File: src/rtl/sdram_arb_pkg.sv
// sdram_arb_pkg: shared state encoding and width helpers for the SDRAM request arbiter
package sdram_arb_pkg;
   typedef enum logic [1:0] {IDLE, ISSUE, WAIT, REFRESH} state_t;
   function automatic int idx_w(input int n);
      return (n > 1) ? $clog2(n) : 1;
   endfunction
   localparam int NUM_REQ_DEF = 4;
   localparam int TIMEOUT_DEF = 16;
   localparam int REFRESH_INTERVAL_DEF = 64;
   localparam int REFRESH_CYCLES_DEF = 4;
   localparam int OWNER_W = idx_w(NUM_REQ_DEF);
   localparam int TIMER_W = idx_w(TIMEOUT_DEF);
   localparam int RCNT_W = idx_w(REFRESH_INTERVAL_DEF);
endpackage

File: src/rtl/sdram_req_arbiter_if.sv
// sdram_req_arbiter_if: client request bundle plus sdram_controller command/completion lines
interface sdram_req_arbiter_if #(
   parameter int NUM_REQ = 4
);
   logic [NUM_REQ-1:0] req;
   logic [NUM_REQ-1:0] req_we;
   logic [NUM_REQ-1:0] grant;
   logic [NUM_REQ-1:0] done;
   logic err;
   logic ctrl_read_req;
   logic ctrl_write_req;
   logic ctrl_refresh_req;
   logic ctrl_data_valid;
   logic refresh_overrun;
   modport master (
      output req, req_we, ctrl_data_valid,
      input grant, done, err, ctrl_read_req, ctrl_write_req, ctrl_refresh_req, refresh_overrun
   );
   modport slave (
      input req, req_we, ctrl_data_valid,
      output grant, done, err, ctrl_read_req, ctrl_write_req, ctrl_refresh_req, refresh_overrun
   );
endinterface

File: src/rtl/rr_priority_pick.sv
// rr_priority_pick: first set request at or after ptr, wrapping modulo N
module rr_priority_pick
   import sdram_arb_pkg::*;
#(
   parameter int N = 4
) (
   input  logic [N-1:0]          req,
   input  logic [idx_w(N)-1:0]   ptr,
   output logic                  valid,
   output logic [idx_w(N)-1:0]   winner
);
   localparam int W = idx_w(N);
   logic [W-1:0] idx;
   // scan from the farthest offset down so the nearest-to-ptr request wins
   always_comb begin
      winner = '0;
      idx = '0;
      for (int i = N - 1; i >= 0; i--) begin
         idx = W'((int'(ptr) + i) % N);
         if (req[idx]) winner = idx;
      end
   end
   assign valid = |req;
endmodule

File: src/rtl/sdram_req_arbiter.sv
// sdram_req_arbiter: round-robin sharing of one sdram_controller with refresh priority
module sdram_req_arbiter
   import sdram_arb_pkg::*;
#(
   parameter int NUM_REQ = 4,
   parameter int TIMEOUT = 16,
   parameter int REFRESH_INTERVAL = 64,
   parameter int REFRESH_CYCLES = 4
) (
   input logic clk,
   input logic reset,
   sdram_req_arbiter_if.slave bus
);
   localparam int OW = idx_w(NUM_REQ);
   localparam int TW = idx_w(TIMEOUT > REFRESH_CYCLES ? TIMEOUT : REFRESH_CYCLES);
   localparam int RW = idx_w(REFRESH_INTERVAL);
   state_t state, nxt;
   logic [OW-1:0] owner, ptr, pick;
   logic [TW-1:0] timer;
   logic [RW-1:0] rcnt;
   logic [NUM_REQ-1:0] own_oh, done_q;
   logic we, pick_valid, pending, overrun, err_q, tmo, wrap, wait_end, rfr_end;

   rr_priority_pick #(.N(NUM_REQ)) u_pick (
      .req(bus.req),
      .ptr(ptr),
      .valid(pick_valid),
      .winner(pick)
   );

   assign own_oh = NUM_REQ'(1) << owner;
   assign tmo = timer == TW'(TIMEOUT - 1);
   assign rfr_end = timer == TW'(REFRESH_CYCLES - 1);
   assign wrap = rcnt == RW'(REFRESH_INTERVAL - 1);
   assign wait_end = state == WAIT && (bus.ctrl_data_valid || tmo);

   always_ff @(posedge clk) state <= reset ? IDLE : nxt;

   always_comb begin
      nxt = state;
      case (state)
         IDLE:    nxt = pending ? REFRESH : (pick_valid ? ISSUE : IDLE);
         ISSUE:   nxt = WAIT;
         WAIT:    nxt = wait_end ? IDLE : WAIT;
         REFRESH: nxt = rfr_end ? IDLE : REFRESH;
         default: nxt = IDLE;
      endcase
   end

   // timer is shared: WAIT age for timeout, REFRESH dwell count
   always_ff @(posedge clk) begin
      if (reset) begin
         owner <= '0;
         we <= 1'b0;
         ptr <= '0;
         timer <= '0;
         rcnt <= '0;
         pending <= 1'b0;
         overrun <= 1'b0;
         done_q <= '0;
         err_q <= 1'b0;
      end else begin
         rcnt <= wrap ? '0 : rcnt + 1'b1;
         pending <= wrap | (pending & (state != IDLE));
         overrun <= overrun | (wrap & pending);
         timer <= (state == WAIT || state == REFRESH) ? timer + 1'b1 : '0;
         if (state == IDLE && !pending && pick_valid) begin
            owner <= pick;
            we <= bus.req_we[pick];
         end
         if (wait_end) ptr <= (owner == OW'(NUM_REQ - 1)) ? '0 : owner + 1'b1;
         done_q <= wait_end ? own_oh : '0;
         err_q <= wait_end & !bus.ctrl_data_valid;
      end
   end

   always_comb begin
      bus.grant = (state == ISSUE || state == WAIT) ? own_oh : '0;
      bus.ctrl_write_req = state == ISSUE && we;
      bus.ctrl_read_req = state == ISSUE && !we;
      bus.ctrl_refresh_req = state == REFRESH && timer == '0;
      bus.done = done_q;
      bus.err = err_q;
      bus.refresh_overrun = overrun;
   end
endmodule

File: src/flat_wrapper.sv
// flat-port wrapper written by rule: the top's interface ports become plain ports
module sdram_req_arbiter_flat import sdram_arb_pkg::*;
#(
   parameter int NUM_REQ = 4,
   parameter int TIMEOUT = 16,
   parameter int REFRESH_INTERVAL = 64,
   parameter int REFRESH_CYCLES = 4
)
  (clk, reset, bus_req, bus_req_we, bus_ctrl_data_valid, bus_grant, bus_done, bus_err, bus_ctrl_read_req, bus_ctrl_write_req, bus_ctrl_refresh_req, bus_refresh_overrun);
  sdram_req_arbiter_if #(.NUM_REQ(NUM_REQ)) bus_i ();
  input logic clk;
  input logic reset;
  input wire logic [$bits(bus_i.req)-1:0] bus_req;
  input wire logic [$bits(bus_i.req_we)-1:0] bus_req_we;
  input wire logic [$bits(bus_i.ctrl_data_valid)-1:0] bus_ctrl_data_valid;
  output wire logic [$bits(bus_i.grant)-1:0] bus_grant;
  output wire logic [$bits(bus_i.done)-1:0] bus_done;
  output wire logic [$bits(bus_i.err)-1:0] bus_err;
  output wire logic [$bits(bus_i.ctrl_read_req)-1:0] bus_ctrl_read_req;
  output wire logic [$bits(bus_i.ctrl_write_req)-1:0] bus_ctrl_write_req;
  output wire logic [$bits(bus_i.ctrl_refresh_req)-1:0] bus_ctrl_refresh_req;
  output wire logic [$bits(bus_i.refresh_overrun)-1:0] bus_refresh_overrun;
  assign bus_i.req = bus_req;
  assign bus_i.req_we = bus_req_we;
  assign bus_i.ctrl_data_valid = bus_ctrl_data_valid;
  assign bus_grant = bus_i.grant;
  assign bus_done = bus_i.done;
  assign bus_err = bus_i.err;
  assign bus_ctrl_read_req = bus_i.ctrl_read_req;
  assign bus_ctrl_write_req = bus_i.ctrl_write_req;
  assign bus_ctrl_refresh_req = bus_i.ctrl_refresh_req;
  assign bus_refresh_overrun = bus_i.refresh_overrun;
  sdram_req_arbiter #(.NUM_REQ(NUM_REQ), .TIMEOUT(TIMEOUT), .REFRESH_INTERVAL(REFRESH_INTERVAL), .REFRESH_CYCLES(REFRESH_CYCLES)) u_core (.clk(clk), .reset(reset), .bus(bus_i));
endmodule
File: config.mk
export PLATFORM = ihp-sg13g2
export DESIGN_NAME = sdram_req_arbiter_flat
export DESIGN_NICKNAME = d
export VERILOG_FILES = /design/src/rtl/sdram_arb_pkg.sv /design/src/rtl/sdram_req_arbiter_if.sv /design/src/rtl/rr_priority_pick.sv /design/src/rtl/sdram_req_arbiter.sv /design/src/flat_wrapper.sv
export SDC_FILE = /design/constraint.sdc
export NUM_CORES = 1
export LEC_CHECK = 0
export ABC_AREA = 0
export BUFFER_PORTS_ARGS = -buffer_cell sg13g2_buf_2
export CAP_MARGIN = 10
export CORE_AREA = 18 18 81 84
export CTS_BUF_LIST = sg13g2_buf_16
export DETAILED_ROUTE_END_ITERATION = 16
export DIE_AREA = 0 0 99 102
export HOLD_SLACK_MARGIN = 0.15
export PLACE_DENSITY = 0.84
export SYNTH_ARGS = -nofsm -noshare
export SYNTH_HDL_FRONTEND = slang
export SYNTH_SLANG_ARGS = --single-unit
File: constraint.sdc
create_clock -name clk -period 2.6 [get_ports clk]
set_input_delay 0.13 -clock clk [delete_from_list [all_inputs] [get_ports clk]]
set_output_delay 0.13 -clock clk [all_outputs]
set_load 0.005 [all_outputs]
==> results of run 1 <==
## flip-flops by register name, indices dropped and copies added, names as in the netlist
| name | count |
|---|---|
| u_core.timer | 4 |
| u_core.owner | 2 |
| u_core.ptr | 2 |
| u_core.rcnt | 6 |
| u_core.bus.done | 4 |
| u_core.state | 2 |
| u_core.pending | 1 |
| u_core.we | 1 |
| u_core.bus.refresh_overrun | 1 |
| u_core.bus.err | 1 |
## tightest hold or removal path, cell delays in order (launching register included)
cell      delay (ps)
dfrbpq_1         180
a21oi_1           50
nor2_1            30
## metrics by stage
stage | hold WS (ps) | instances
2_1_floorplan | 183 | 147
3_3_place_gp | 256 | 170
3_5_place_dp | 259 | 170
4_1_cts | 299 | 177
5_1_grt | 317 | 177
6_report | 295 | 177
## area by class of cell
cell class | instances | area share, %
flip-flops and latches | 24 | 42.3
repair buffers | 28 | 9.47
multi-input cells | 89 | 32.4
inverters | 7 | 1.37
tie cells | 24 | 6.27
clock buffers | 5 | 8.16
## cells by family after synthesis
family	after synthesis	share of synthesized area (%)
simple gates	59	23.6
mux	3	3.45
xor+xnor	9	6.07
flops	24	54.6
buf+inv	10	3.29
other cells	1	0.337
compound gates	18	8.68
## metal layers
metal   share of wire (%)  up-vias  global-route usage [%]
Metal5                  0        -                       0
Metal1                  -      517                       -
Metal3                 41        6                    7.58
Metal2                 58      382                    13.9
Metal4               0.88        0                  0.0470
## cells in the final DEF (no fill, tap or decap), drive strengths merged
cell type / synthesis / layout
nand4: 1 / 1
dlygate4sd3: 0 / 2
dfrbpq: 24 / 24
a21oi: 12 / 12
a21o: 2 / 2
xor2: 4 / 4
nand2: 7 / 7
nand3: 3 / 3
nor3: 8 / 8
nand2b: 9 / 9
buf: 3 / 31
and3: 1 / 1
tiehi: 1 / 24
inv: 7 / 7
a221oi: 1 / 1
or3: 3 / 3
nor4: 1 / 1
nor2: 22 / 22
xnor2: 5 / 5
nor2b: 3 / 3
o21ai: 3 / 3
and2: 1 / 1
mux2: 2 / 2
mux4: 1 / 1
## power by group through the flow
stage / Clock, mW / Sequential (mW) / Combinational, mW
3_3_place_gp: 0 / 0.532 / 0.0687
2_1_floorplan: 0 / 0.528 / 0.0515
3_5_place_dp: 0 / 0.533 / 0.0710
4_1_cts: 0.391 / 0.529 / 0.0734
6_report: 0.385 / 0.529 / 0.0739
5_1_grt: 0.406 / 0.530 / 0.0825
## path summary, 6_finish.rpt
path              slack [ps]  cells past startpoint                    endpoint                       start
hold reg to reg          300                      2  u_core.bus.refresh_overrun  u_core.bus.refresh_overrun
setup reg to reg        1510                      5                   u_core.we               u_core.ptr[1]
setup / recovery        1510                      5                   u_core.we               u_core.ptr[1]
hold / removal           300                      2  u_core.bus.refresh_overrun  u_core.bus.refresh_overrun
==> flow_summary.json, run 1 <==
{
  "status": "complete, no violations",
  "tap_cells": 0,
  "area_growth_pct": 29.0,
  "syn_inst": 124,
  "rsz0062_at_grt": "no",
  "drc": 0,
  "finalHoldViolations": 0,
  "min_period_ps": 1090,
  "layout-drive-gt1-share_pct": 18.1,
  "synthTopCellsByArea": "dfrbpq_1, nor2_1, a21oi_1, nand2b_1, nor3_1",
  "drt_iter0_markers": 63,
  "ctsHoldBuffers": 2,
  "placed_area_um2": 2520,
  "io_buffers": 23,
  "synth.most_common_cell": "dfrbpq_1",
  "maxSlewViolCount": 0,
  "yosysWarnings": 1,
  "clkSlewWorstSetupHoldPaths_ps": 20,
  "crit_required_ps": 2610,
  "grt_usage_pct": 5.23,
  "crit_family": "multiplexers",
  "cts_made_buffers": 5,
  "p_seq_share_pct": 53.6,
  "synthFlopType": "dfrbpq_1",
  "num_rows": 17,
  "critPathMaxFanout": 6,
  "max_freq_mhz": 918,
  "ys_seq_area_share_pct": 54.6,
  "tightest_slew_ps": 211,
  "start_util_pct": 53.7,
  "via_per_inst": 5.11,
  "p_total_mw": 0.988,
  "h-tree-depth": 2,
  "p_comb_share_pct": 7.5,
  "grt_pass1_vias": 919,
  "regArea_um2": 1180,
  "fillers": 202,
  "cts-root-buf": "buf_16",
  "path_cells": "mux2_1 -> a221oi_1 -> mux4_1 -> a21oi_2 -> nor2_2",
  "maxCapViolCount": 0,
  "wl_um": 3530,
  "die-area_um2": 10100,
  "cts-resized-gates": 0,
  "antenna_found_initial": 0,
  "dp_slack_ps": 1520,
  "clkLatencyLatePin_ps": 130,
  "clockBufferDepth": 2,
  "p_switching_mw": 0.153,
  "wl_metal3_um": 1450,
  "dr.pass1.iters": 4,
  "clock-sinks": 24,
  "swShare_pct": 15.5,
  "criticalPathCategory": "flop to flop",
  "post_synth.cell_area_avg_um2": 17.4,
  "slowest_delay_ps": 240,
  "slew_headroom_pct": 91.6,
  "fin_ws_ps": 1510,
  "antenna_left": 0,
  "path_buf_inv": 0,
  "setup_viol": 0,
  "arrival_ps": 1100,
  "internal_power_mw": 0.834,
  "cts_tree": "done",
  "ys_seq_elements": 24,
  "power_density_nw_per_um2": 356,
  "core_um2": 4010,
  "period_share_pct": 41.9,
  "hold_class": "flop to flop",
  "synth_common_cells": "dfrbpq_1, nor2_1, a21oi_1",
  "fin_area_um2": 2780,
  "clock_skew_ps": 2.19,
  "cp-start-kind": "flop",
  "overflow": 0,
  "critPathCaptureType": "flop",
  "post-dp-hpwl_um": 2770,
  "vias": 905,
  "multi_input_area_um2": 900,
  "p_leak_nw": 92.2,
  "ir_drop_mv": 2.16,
  "syn_area_um2": 2150,
  "place.gp.congestion": 0.469,
  "fanout_violations": 0,
  "synth_top_cell_area_share_pct": 54.6,
  "finish.utilization_pct": 69.3,
  "metal4_length_um": 31,
  "grt_pass1_wl_um": 5620,
  "n_antenna_cell": 0,
  "synth_cell_type_count": 27,
  "wl_metal2_um": 2050,
  "wire_per_inst_um": 20.0,
  "grt_max_degree": 9,
  "die_width_um": 99,
  "nets": 190,
  "p_clk_share_pct": 38.9,
  "num_io_pins": 24,
  "synth_top_cell_by_area": "dfrbpq_1",
  "die_y_um": 102,
  "cts_setup_buffers": 0,
  "fin_setup_tns_ps": 0,
  "critPathSlowestCell": "dfrbpq_1"
}
Note: power is estimated with default switching activity, not from simulation.
==> inputs of run 2 (changes only) <==
--- a/config.mk
+++ b/config.mk
@@ -8,12 +8,12 @@
 export ABC_AREA = 0
 export BUFFER_PORTS_ARGS = -buffer_cell sg13g2_buf_2
 export CAP_MARGIN = 10
-export CORE_AREA = 18 18 81 84
+export CORE_MARGIN = 18
+export CORE_UTILIZATION = 54
 export CTS_BUF_LIST = sg13g2_buf_16
 export DETAILED_ROUTE_END_ITERATION = 16
-export DIE_AREA = 0 0 99 102
 export HOLD_SLACK_MARGIN = 0.15
-export PLACE_DENSITY = 0.84
+export PLACE_DENSITY = 0.83
 export SYNTH_ARGS = -nofsm -noshare
 export SYNTH_HDL_FRONTEND = slang
 export SYNTH_SLANG_ARGS = --single-unit
==> constraint.sdc (replaced) <==
create_clock -name clk -period 1.1 [get_ports clk]
set_input_delay 0.055 -clock clk [delete_from_list [all_inputs] [get_ports clk]]
set_output_delay 0.055 -clock clk [all_outputs]
set_load 0.005 [all_outputs]
==> flow_summary.json, run 2 (synthesis gave the netlist of run 1 again) <==
{
  "wire_per_inst_um": 19.6,
  "post-dp-hpwl_um": 2610,
  "place.gp.congestion": 0.436,
  "path_cells": "a21oi_2 -> o21ai_1 -> a21oi_2 -> mux4_1 -> a21oi_2 -> nor2_2",
  "clkLatencyLatePin_ps": 130,
  "finalHoldViolations": 0,
  "nets": 192,
  "path_buf_inv": 0,
  "maxCapViolCount": 0,
  "h-tree-depth": 2,
  "layout-drive-gt1-share_pct": 18.4,
  "cts_tree": "done",
  "drt_iter0_markers": 145,
  "cts_made_buffers": 5,
  "fin_area_um2": 2800,
  "dr.pass1.iters": 4,
  "clockBufferDepth": 2,
  "num_rows": 16,
  "maxSlewViolCount": 0,
  "metal4_length_um": 103,
  "whs_ps": 239,
  "layout_common_cells": "dfrbpq_1, tiehi, buf_2, nor2_1",
  "wl_metal3_um": 1260,
  "antenna_found_initial": 0,
  "placed_area_um2": 2520,
  "max_freq_mhz": 968,
  "ir_drop_mv": 7.88,
  "clock_skew_ps": 0.689,
  "cts-root-buf": "buf_16",
  "min_period_ps": 1030,
  "dpl.cell_count": 170,
  "vias": 946,
  "core_um2": 3800,
  "wl_metal2_um": 2130,
  "finish.utilization_pct": 73.6,
  "criticalPathCategory": "flop to flop",
  "critPathMaxFanout": 6,
  "period_share_pct": 94.0,
  "multi_input_area_um2": 905,
  "die_width_um": 99.2,
  "n_antenna_cell": 0,
  "slew_headroom_pct": 92.7,
  "start_util_pct": 56.6,
  "hold_class": "input pin to flop",
  "crit_required_ps": 1110,
  "tightest_slew_ps": 182,
  "fillers": 158,
  "grt_max_degree": 9,
  "cp-start-kind": "flop",
  "overflow": 0,
  "slowest_delay_ps": 240,
  "critPathCaptureType": "flop",
  "grt_usage_pct": 5.57,
  "p_total_mw": 2.33,
  "grt_pass1_vias": 960,
  "regArea_um2": 1180,
  "rsz0062_at_grt": "no",
  "cpMostUsedCell": "a21oi_2",
  "area_growth_pct": 29.9,
  "p_leak_nw": 82.2,
  "fin_ws_ps": 66.5,
  "power_density_nw_per_um2": 832,
  "setup_viol": 0,
  "status": "complete, no violations",
  "arrival_ps": 1050,
  "clkSlewWorstSetupHoldPaths_ps": 20,
  "io_buffers": 23,
  "fin_setup_tns_ps": 0,
  "tap_cells": 0,
  "antenna_left": 0,
  "instances_no_fill": 179,
  "die-area_um2": 9830,
  "largest_reg_flops": 6,
  "num_io_pins": 24,
  "via_per_inst": 5.28,
  "critPathSlowestCell": "dfrbpq_1",
  "grt_pass1_wl_um": 5900,
  "fanout_violations": 0,
  "clock-sinks": 24,
  "wl_um": 3500,
  "dp_slack_ps": 74.6,
  "drc": 0,
  "crit_family": "compound AO/OA/AOI/OAI gates",
  "regMostFlops": "u_core.rcnt",
  "die_y_um": 99.2
}
-- run 2: cell count changes in the layout (fill, tap and decap cells not counted) --
cell	previous run	this run
buf_1	3	5
a21oi_1	10	9
a21oi_2	2	3
-- run 2: area by class of cell --
type | count | area share, %
Timing Repair Buffer | 30 | 9.92
Clock buffer | 5 | 8.11
Tie cell | 24 | 6.23
Inverter | 7 | 1.36
Multi-Input combinational cell | 89 | 32.4
Sequential cell | 24 | 42.0
-- run 2: final timing paths --
path                                   start                    endpoint  slack, ps  depth (start not counted)
setup reg to reg               u_core.ptr[1]                   u_core.we         70                          6
hold reg to reg   u_core.bus.refresh_overrun  u_core.bus.refresh_overrun        290                          2
hold / removal                    bus_req[1]             u_core.owner[0]        240                          5
setup / recovery               u_core.ptr[1]                   u_core.we         70                          6
-- run 2: worst min-delay path, stage by stage --
cell and delay, ps:
buf_2 80, a21oi_1 50, a221oi_1 50, nand2_1 40, a21oi_1 50
-- run 2: what timing repair did --
action,CTS,global route
hold endpoints to repair,6,0
setup buffers,0,2
hold buffers,2,0
resized for setup,0,1
endpoints found under the setup margin,0,2
-- run 2: power breakdown --
group | switching, mW | internal (mW)
Clock | 0.237 | 0.661
Sequential | 0.0243 | 1.23
Combinational | 0.0939 | 0.0837
-- run 2: per-layer routing --
metal	global-route usage (%)	part of all wire, %	up-vias
Metal1	-	-	523
Metal2	16.3	61	405
Metal3	7.17	36	18
Metal4	0	2.9	0
Metal5	0	0	-
